### src/rtl/seq_mul_eight_eight.sv
`default_nettype none
// ============================================================================
// Module   : seq_mul_eight_eight
// Brief    : 8x8 unsigned multiplier built from two passes of an 8x4 array
//            multiplier, with valid/ready handshakes on both sides.
// Revision : 1.0
// ============================================================================
module seq_mul_eight_eight #(
    parameter int unsigned SKIP_ZERO_HI = 1
) (
    input  logic        clk,
    input  logic        rst,
    input  logic        in_valid,
    output logic        in_ready,
    input  logic [7:0]  a,
    input  logic [7:0]  b,
    output logic        out_valid,
    input  logic        out_ready,
    output logic [15:0] product,
    output logic        busy,
    output logic [7:0]  done_count
);

    typedef enum logic [1:0] {
        S_IDLE = 2'd0,
        S_LO   = 2'd1,
        S_HI   = 2'd2,
        S_DONE = 2'd3
    } state_t;

    state_t      state_q;
    logic [7:0]  a_q;
    logic [7:0]  b_q;
    logic [15:0] acc_q;
    logic [7:0]  done_count_q;

    logic [7:0]       mul_a;
    logic [3:0]       mul_b;
    logic [3:0][11:0] mul_pp;
    logic [11:0]      mul_r;
    logic             skip_hi;

    // The one shared array multiplier sees the nibble selected by the state.
    always_comb begin
        mul_a = 8'd0;
        mul_b = 4'd0;
        case (state_q)
            S_LO: begin
                mul_a = a_q;
                mul_b = b_q[3:0];
            end
            S_HI: begin
                mul_a = a_q;
                mul_b = b_q[7:4];
            end
            default: begin
                mul_a = 8'd0;
                mul_b = 4'd0;
            end
        endcase
    end

    generate
        for (genvar j = 0; j < 4; j++) begin : g_pp_row
            assign mul_pp[j] = {4'b0000, mul_a & {8{mul_b[j]}}} << j;
        end
    endgenerate

    assign mul_r   = mul_pp[0] + mul_pp[1] + mul_pp[2] + mul_pp[3];
    assign skip_hi = (SKIP_ZERO_HI != 0) && (b_q[7:4] == 4'd0);

    always_ff @(posedge clk or posedge rst) begin
        if (rst) begin
            state_q      <= S_IDLE;
            a_q          <= 8'd0;
            b_q          <= 8'd0;
            acc_q        <= 16'd0;
            done_count_q <= 8'd0;
        end else begin
            case (state_q)
                S_IDLE: begin
                    if (in_valid) begin
                        a_q     <= a;
                        b_q     <= b;
                        state_q <= S_LO;
                    end
                end
                S_LO: begin
                    acc_q   <= {4'b0000, mul_r};
                    state_q <= skip_hi ? S_DONE : S_HI;
                end
                S_HI: begin
                    acc_q   <= acc_q + {mul_r, 4'b0000};
                    state_q <= S_DONE;
                end
                S_DONE: begin
                    if (out_ready) begin
                        done_count_q <= done_count_q + 8'd1;
                        state_q      <= S_IDLE;
                    end
                end
                default: state_q <= S_IDLE;
            endcase
        end
    end

    // in_ready is gated by rst so nothing is offered while reset is held.
    assign in_ready   = (state_q == S_IDLE) && !rst;
    assign out_valid  = (state_q == S_DONE);
    assign busy       = (state_q != S_IDLE);
    assign product    = acc_q;
    assign done_count = done_count_q;

endmodule
`default_nettype wire
### config.mk
export PLATFORM = ihp-sg13g2
export DESIGN_NAME = seq_mul_eight_eight
export DESIGN_NICKNAME = d
export VERILOG_FILES = /design/src/rtl/seq_mul_eight_eight.sv
export SDC_FILE = /design/constraint.sdc
export NUM_CORES = 1
export LEC_CHECK = 0
export ABC_CLOCK_PERIOD_IN_PS = 3700
export BUFFER_PORTS_ARGS = -buffer_cell sg13g2_buf_1
export CELL_PAD_IN_SITES_DETAIL_PLACEMENT = 0
export CELL_PAD_IN_SITES_GLOBAL_PLACEMENT = 1
export CORE_MARGIN = 30
export CORE_UTILIZATION = 47
export DETAILED_ROUTE_END_ITERATION = 8
export GPL_TIMING_DRIVEN = 0
export PLACE_DENSITY_LB_ADDON = 0.1
export SYNTH_ARGS = -nofsm -noshare
export SYNTH_HDL_FRONTEND = slang
export SYNTH_SLANG_ARGS = --single-unit
### constraint.sdc
create_clock -name clk -period 3.7 [get_ports clk]
set_clock_uncertainty 0.2 [all_clocks]
set_input_delay 0.555 -clock clk [delete_from_list [all_inputs] [get_ports clk]]
set_output_delay 0.555 -clock clk [all_outputs]
set_load 0.01 [all_outputs]
======== Word-level counts from Yosys, hierarchy flattened ========
Index checks and enable logic that the tools add are counted.
storage, ports and cells
  register bits ........................... 42
  output and inout port bits .............. 27
cells by class
  add/sub/neg operators ................... 5
  eq/ne operators ......................... 5
  mux-type cells .......................... 7
  bitwise gates (word level) .............. 4
  reduce and logical (&&, ||, !) cells .... 10
operator list
  operator                                                count
  bitwise AND 8 bit                                       4
  case mux 16 bit (2 select lines)                        1
  adder 16 bit                                            1
  adder 11 x 11 -> 12 bit                                 1
  adder 10 x 10 -> 11 bit                                 1
  adder 8 x 9 -> 10 bit                                   1
  adder 8 x 1 -> 8 bit (second input constant)            1
  two-way mux 8 bit                                       1
  case mux 2 bit (4 select lines)                         1
  case mux 4 bit (2 select lines)                         1
  AND reduction 2 bit                                     3
  == test 2 bit (second input constant)                   2
  zero test 4 bit                                         1
  two-way mux 2 bit                                       2
  nonzero test 2 bit                                      2
  == test 2 x 1 -> 1 bit (second input constant)          1
  zero test 2 bit                                         1
  inequality test 2 x 1 -> 1 bit (second input constant)  1
  inequality test 2 bit (second input constant)           1
  OR reduction 2 bit                                      1
  logical AND 1 bit                                       1
  zero test 1 bit                                         1
  two-way mux 1 bit                                       1

======== Longest topological paths before layout ========
  word-level depth ........................ 9
  mapped depth ............................ 21

======== Worst setup path after synthesis ========
Ideal clock, no wire load.
  path kind ............................... register to register
  start ................................... register state_q[0]
  end ..................................... register acc_q[15], in the netlist product[15]
  library setup time ...................... 0.127 ns
  arrival time ............................ 2.532 ns
  data required time ...................... 3.373 ns
  setup slack ............................. 0.840 ns
  cell stages (with the launch flop) ...... 22
  buffers on the path ..................... 4
  cell sequence ........................... dfrbpq_1 > buf_8 > buf_16 > nand3b_1 > buf_4 > a21o_2 > o21ai_1 > a21o_1 > a21o_1 > and4_1 > buf_1 > a21o_1 > a22oi_1 > and2_1 > a221oi_1 > xnor2_1 > nand2b_1 > o21ai_1 > nor3_2 > mux2_1 > a21o_1 > o21ai_1
on the way
  cells in the longest elaborated chain, start to end .. 9
  elaborated cells on any way between the ends .. 15
  those cells by class .................... add/sub: 4; eq/ne: 2; mux: 3; bitwise: 4; reduce/logical: 2
RTL lines
  what                                                     line    RTL
  start: declaration                                       31      state_t state_q;
  start signal: assignment                                 90      state_q <= skip_hi ? S_DONE : S_HI;
  == test 2 bit or == test 2 x 1 -> 1 bit (tied branches)  47, 80
  OR reduction 2 bit (no source line)                      n/a
  two-way mux 8 bit                                        47      case (state_q)
  bitwise AND 8 bit                                        65      assign mul_pp[j] = {4'b0000, mul_a & {8{mul_b[j]}}} << j;
  adder 8 x 9 -> 10 bit                                    69      assign mul_r = mul_pp[0] + mul_pp[1] + mul_pp[2] + mul_pp[3];
  adder 10 x 10 -> 11 bit                                  69
  adder 11 x 11 -> 12 bit                                  69
  adder 16 bit                                             93      acc_q <= acc_q + {mul_r, 4'b0000};
  case mux 16 bit (2 select lines)                         80      case (state_q)
  end signal: assignment                                   89      acc_q <= {4'b0000, mul_r};
  end signal: assignment                                   93
  end: declaration                                         34      logic [15:0] acc_q;
Parallel ways exist; a longest one is shown, timed or not.
A chain may end at the register's enable or synchronous reset.

======== Worst setup path after layout ========
Same ends and word-level chain as after synthesis.

==> results.md <==
Detailed routing:
- The initial detailed-routing violation count is 168.
- Dividing the detail-routed wire length by the instance count gives ~26 µm.
- Wire segments on Metal4 add up to 384 µm in the final route.
- For this block, the routed nets add up to 14.7 mm of wire.
- The Metal2 routed wirelength after detailed routing is between 7 and 8 mm.
- The number of remaining DRC errors is 0.
- In this run the remaining antenna-violating nets after routing total 0.
- The first detailed-routing pass took 4 iterations.
- The detail-routed via count per cell is just over 6.
- In the detailed route, the total length drawn on Metal3 is 6.80 mm.
- The via total after detailed routing is 3535.

Synthesis:
- The number of nets handed over by synthesis was 495.
- Counting distinct cell types in the post-synthesis netlist gives 37.
- The synthesized area divided by synthesized cell count is 14.0 µm².
- After synthesis, flip-flops and latches occupy 31.0% of the total area.
- The cell taking the most area after synthesis is sg13g2_dfrbpq_1.
- For this run, the number of Yosys warnings is 1.
- The synthesized netlist occupies a cell area of 6640 µm².
- The area share of the leading cell type in the synthesized netlist is 31.0%.
- After synthesis, the cell types taking the most area are sg13g2_dfrbpq_1 (31%), sg13g2_xnor2_1 (9.0%), sg13g2_mux2_1 (6.3%).
- In this run, synthesis produced a sequential element count of between 40 and 50.
- Synthesis produced a netlist whose cell count is 475.

Layout:
- The net count of the finished layout is 590.
- Leaving out fill and tap cells, the most frequent cells in the layout are sg13g2_buf_1 (90), sg13g2_nand2_1 (50), sg13g2_o21ai_1 (44).
- After filler insertion, the fill cell instance count of the layout stands at 855.
- Cells with a size suffix above 1 make up around 10% of the layout.
- After routing the design area is 7450 µm².
- The antenna diode instance count is 0.
- Leaving out fill and tap cells, the most frequent cell in the layout is sg13g2_buf_1.
- The synthesis-to-finish area growth is 12.2%.

Clock network:
- TritonCTS built the clock tree.
- The number of sinks handled by clock tree synthesis is 42.
- TritonCTS created 9 clock buffers.
- The total of hold buffers inserted after clock tree synthesis is 0.
- The worst-skew pair later-pin latency is 0.23 ns.
- The tree is rooted in a sg13g2_buf_4.
- The clock-pin transition on the worst setup and hold timing paths is 0.05 ns.
- The H-tree depth is 3.
- The maximum count of clock buffers along a single path is 2.

STA:
- The worst path in the final design needs a cycle of about 3.4 ns, including I/O delays and setup.
- In the finished design, the share of the clock period the worst path needs comes to 92.6%.
- Timing would allow up to 0.292 GHz.
- For the final routed database, the setup TNS stands at 0 ns.
- For the pin with the worst max-slew slack, the measured transition is 0.276 ns.
- The number of max-fanout violations in the final report was 0.
- The number of pins with negative max-slew slack in the final report is 0.
- The max-slew headroom at the worst pin is 89.0%.
- The final hold violation count came to 0.
- The number of failing setup endpoints in the final timing report is 0.
- Setup repair after global routing left no endpoint under its margin.

Critical path:
- Along the worst path, the maximum fanout reaches 8.
- The critical path is of the flip-flop to flip-flop type.
- STA classifies the critical path endpoint as a flip-flop.
- The cell seen most often among critical-path stages is sg13g2_a21o_1.
- At the worst endpoint, the required time is 3.61 ns.
- The worst setup path is launched from a flip-flop.
- For the worst setup path, the data arrival time is 3.33 ns.
- The capture point of the worst reg-to-reg path is product[15]$_DFFE_PP0P_.
- The number of cell instances on the worst register-to-register path is 24.
- For this run, the slowest stage of the critical path takes 0.20 ns.
- The start of the worst register-to-register path is state_q[0]$_DFFE_PP0P_.
- The slowest library cell on the worst path is sg13g2_mux2_1.
- Traced cell by cell, the critical path runs through buf_8 > buf_16 > buf_2 > nand3b_1 > buf_4 > buf_2 > a21o_2 > o21ai_1 > a21o_1 > a21o_1 > and4_1 > buf_1 > a21o_1 > a22oi_1 > and2_1 > a221oi_1 > xnor2_1 > buf_2 > nand2b_1 > o21ai_1 > nor3_2 > mux2_1 > a21o_1 > o21ai_1.
- The minimum setup slack among reg-to-reg paths is between 0.2 and 0.3 ns.

Placed design:
- The global placer's final weighted congestion is around 0.5.
- Once detailed placement completed, the half-perimeter wirelength came to about 12 mm.
- Port buffering added 46 buffers.
- The area after detailed placement is 7160 µm².

Power and ir drop:
- Combinational logic burns around 60% of the power.
- The internal power consumption is 1.76 mW.
- The switching portion of total power is 41.7%.
- The static power due to leakage is 430 nW.
- Sequential cells burn between 30% and 40% of the power.
- The worst-case IR drop observed on VDD is 4.07 mV.
- The areal power density over the cells is approximately 400 nW/µm².
- In this run the power spent charging and discharging nets is 1.25 mW.
- Of the total power, the clock network draws 7.0%.

Die:
- The die span in x is 179 µm.
- The top-level port count is 47.
- The number of placement rows is 31.
- The chip height is ~180 µm.
- The die footprint is about 32000 µm².
- The tap cell instance count is 0.
- The starting density of the core is 47.8%.
- In this run the standard cell core region covers 13900 µm².

Hold path:
- The launch point of the worst hold path is product[3]$_DFFE_PP0P_.
- The number of cells traversed by the worst hold path is 2.
- The worst hold path terminates at product[3]$_DFFE_PP0P_.
- The class of the worst hold path is flip-flop to flip-flop.

GRT:
- The number of global-route vias before repair came to about 3.6k.
- Entering global routing, the biggest net connects 9 pins.
- The wire length of the first global-routing pass is around 23 mm.
- The remaining global-route overflow is 0.
- The initial antenna violation count is 0.
- The total global-route track usage is 6.29%.

Outcome:
- The run finished with clean final reports.

Job:
- The max-capacitance violation count is 0.
per-layer routing:
metal,GRT usage [%],part of all wire [%],up-vias
Metal5,0,0.075,-
Metal4,0.169,2.6,2
Metal1,-,-,1859
Metal2,15.2,51,1624
Metal3,10.4,46,50
worst max path at each step:
stage | from | endpoint | slack, ns | depth (start not counted)
after floorplan | state_q[0]$_DFFE_PP0P_ | product[15]$_DFFE_PP0P_ | 0.84 | 21
after global placement | state_q[0]$_DFFE_PP0P_ | product[15]$_DFFE_PP0P_ | 0.43 | 20
after detailed placement | state_q[0]$_DFFE_PP0P_ | product[15]$_DFFE_PP0P_ | -0.01 | 23
after CTS | state_q[0]$_DFFE_PP0P_ | product[15]$_DFFE_PP0P_ | 0.01 | 24
after global routing | state_q[0]$_DFFE_PP0P_ | product[14]$_DFFE_PP0P_ | 0.03 | 23
final | state_q[0]$_DFFE_PP0P_ | product[15]$_DFFE_PP0P_ | 0.27 | 24
critical path, delay by kind of cell, from the launching register on:
kind / cells / cell delay, ns
AO/OA/AOI/OAI: 10 / 1.20
XOR/XNOR: 1 / 0.13
multiplexers: 1 / 0.20
flip-flops: 1 / 0.19
AND/OR/NAND/NOR: 5 / 0.63
buffers and inverters: 7 / 0.75
registers in the layout (all words and copies together) (netlist names):
signal	count
a_q	8
b_q	8
done_count	8
product	16
state_q	2
synth_stat cells, drive strengths merged:
library cell  number
a21o              21
nor2              33
dfrbpq            42
or2                3
a221oi             8
a22oi             10
nand3             17
and3               1
nor2b             11
nor3              13
or4                1
nor4               5
xnor2             41
nand3b             8
nand4              4
nand2b             7
and4               4
inv               21
a21oi             42
buf               34
mux2              23
or3                5
xor2              14
o21ai             44
and2              10
nand2             53
layout make-up:
class | instances | area (µm²) | share of cell area (%)
Buffer | 34 | 347 | 4.65
Clock buffer | 9 | 131 | 1.75
Clock inverter | 6 | 32.7 | 0.439
Inverter | 21 | 114 | 1.54
Multi-Input combinational cell | 378 | 4130 | 55.4
Sequential cell | 42 | 2060 | 27.6
Timing Repair Buffer | 84 | 637 | 8.55
timing repair:
item,CTS,global route
resized for setup,0,8
setup buffers,3,9
setup endpoints to repair,2,4
pin swaps,1,8
kinds of logic after synthesis:
kind of cell	count (synthesis)	share of synthesized area, %
simple gates	175	24.0
compound gates	125	19.8
xor+xnor	55	12.0
buf+inv	55	6.94
flops	42	31.0
mux	23	6.29
stage by stage:
stage          utilization (%)  hold WS, ns  std cells  worst slack (ns)  power [mW]
2_1_floorplan                -       0.0856        475             0.840        2.28
3_3_place_gp              50.2       0.0680        521             0.429        2.64
3_5_place_dp              51.5       0.0724        547           -0.0146        2.72
4_1_cts                   52.9       0.0865        565            0.0103        2.97
5_1_grt                   53.6        0.109        574            0.0263        3.26
6_report                  53.6       0.0815        574             0.274        3.01
power groups by stage:
stage / Combinational (mW) / Clock, mW / Sequential [mW]
6_report: 1.81 / 0.210 / 0.987
5_1_grt: 2.03 / 0.234 / 1.00
4_1_cts: 1.76 / 0.217 / 0.988
3_5_place_dp: 1.73 / 0 / 0.997
3_3_place_gp: 1.64 / 0 / 0.992
2_1_floorplan: 1.29 / 0 / 0.991
Note: power is estimated with default switching activity, not from simulation.
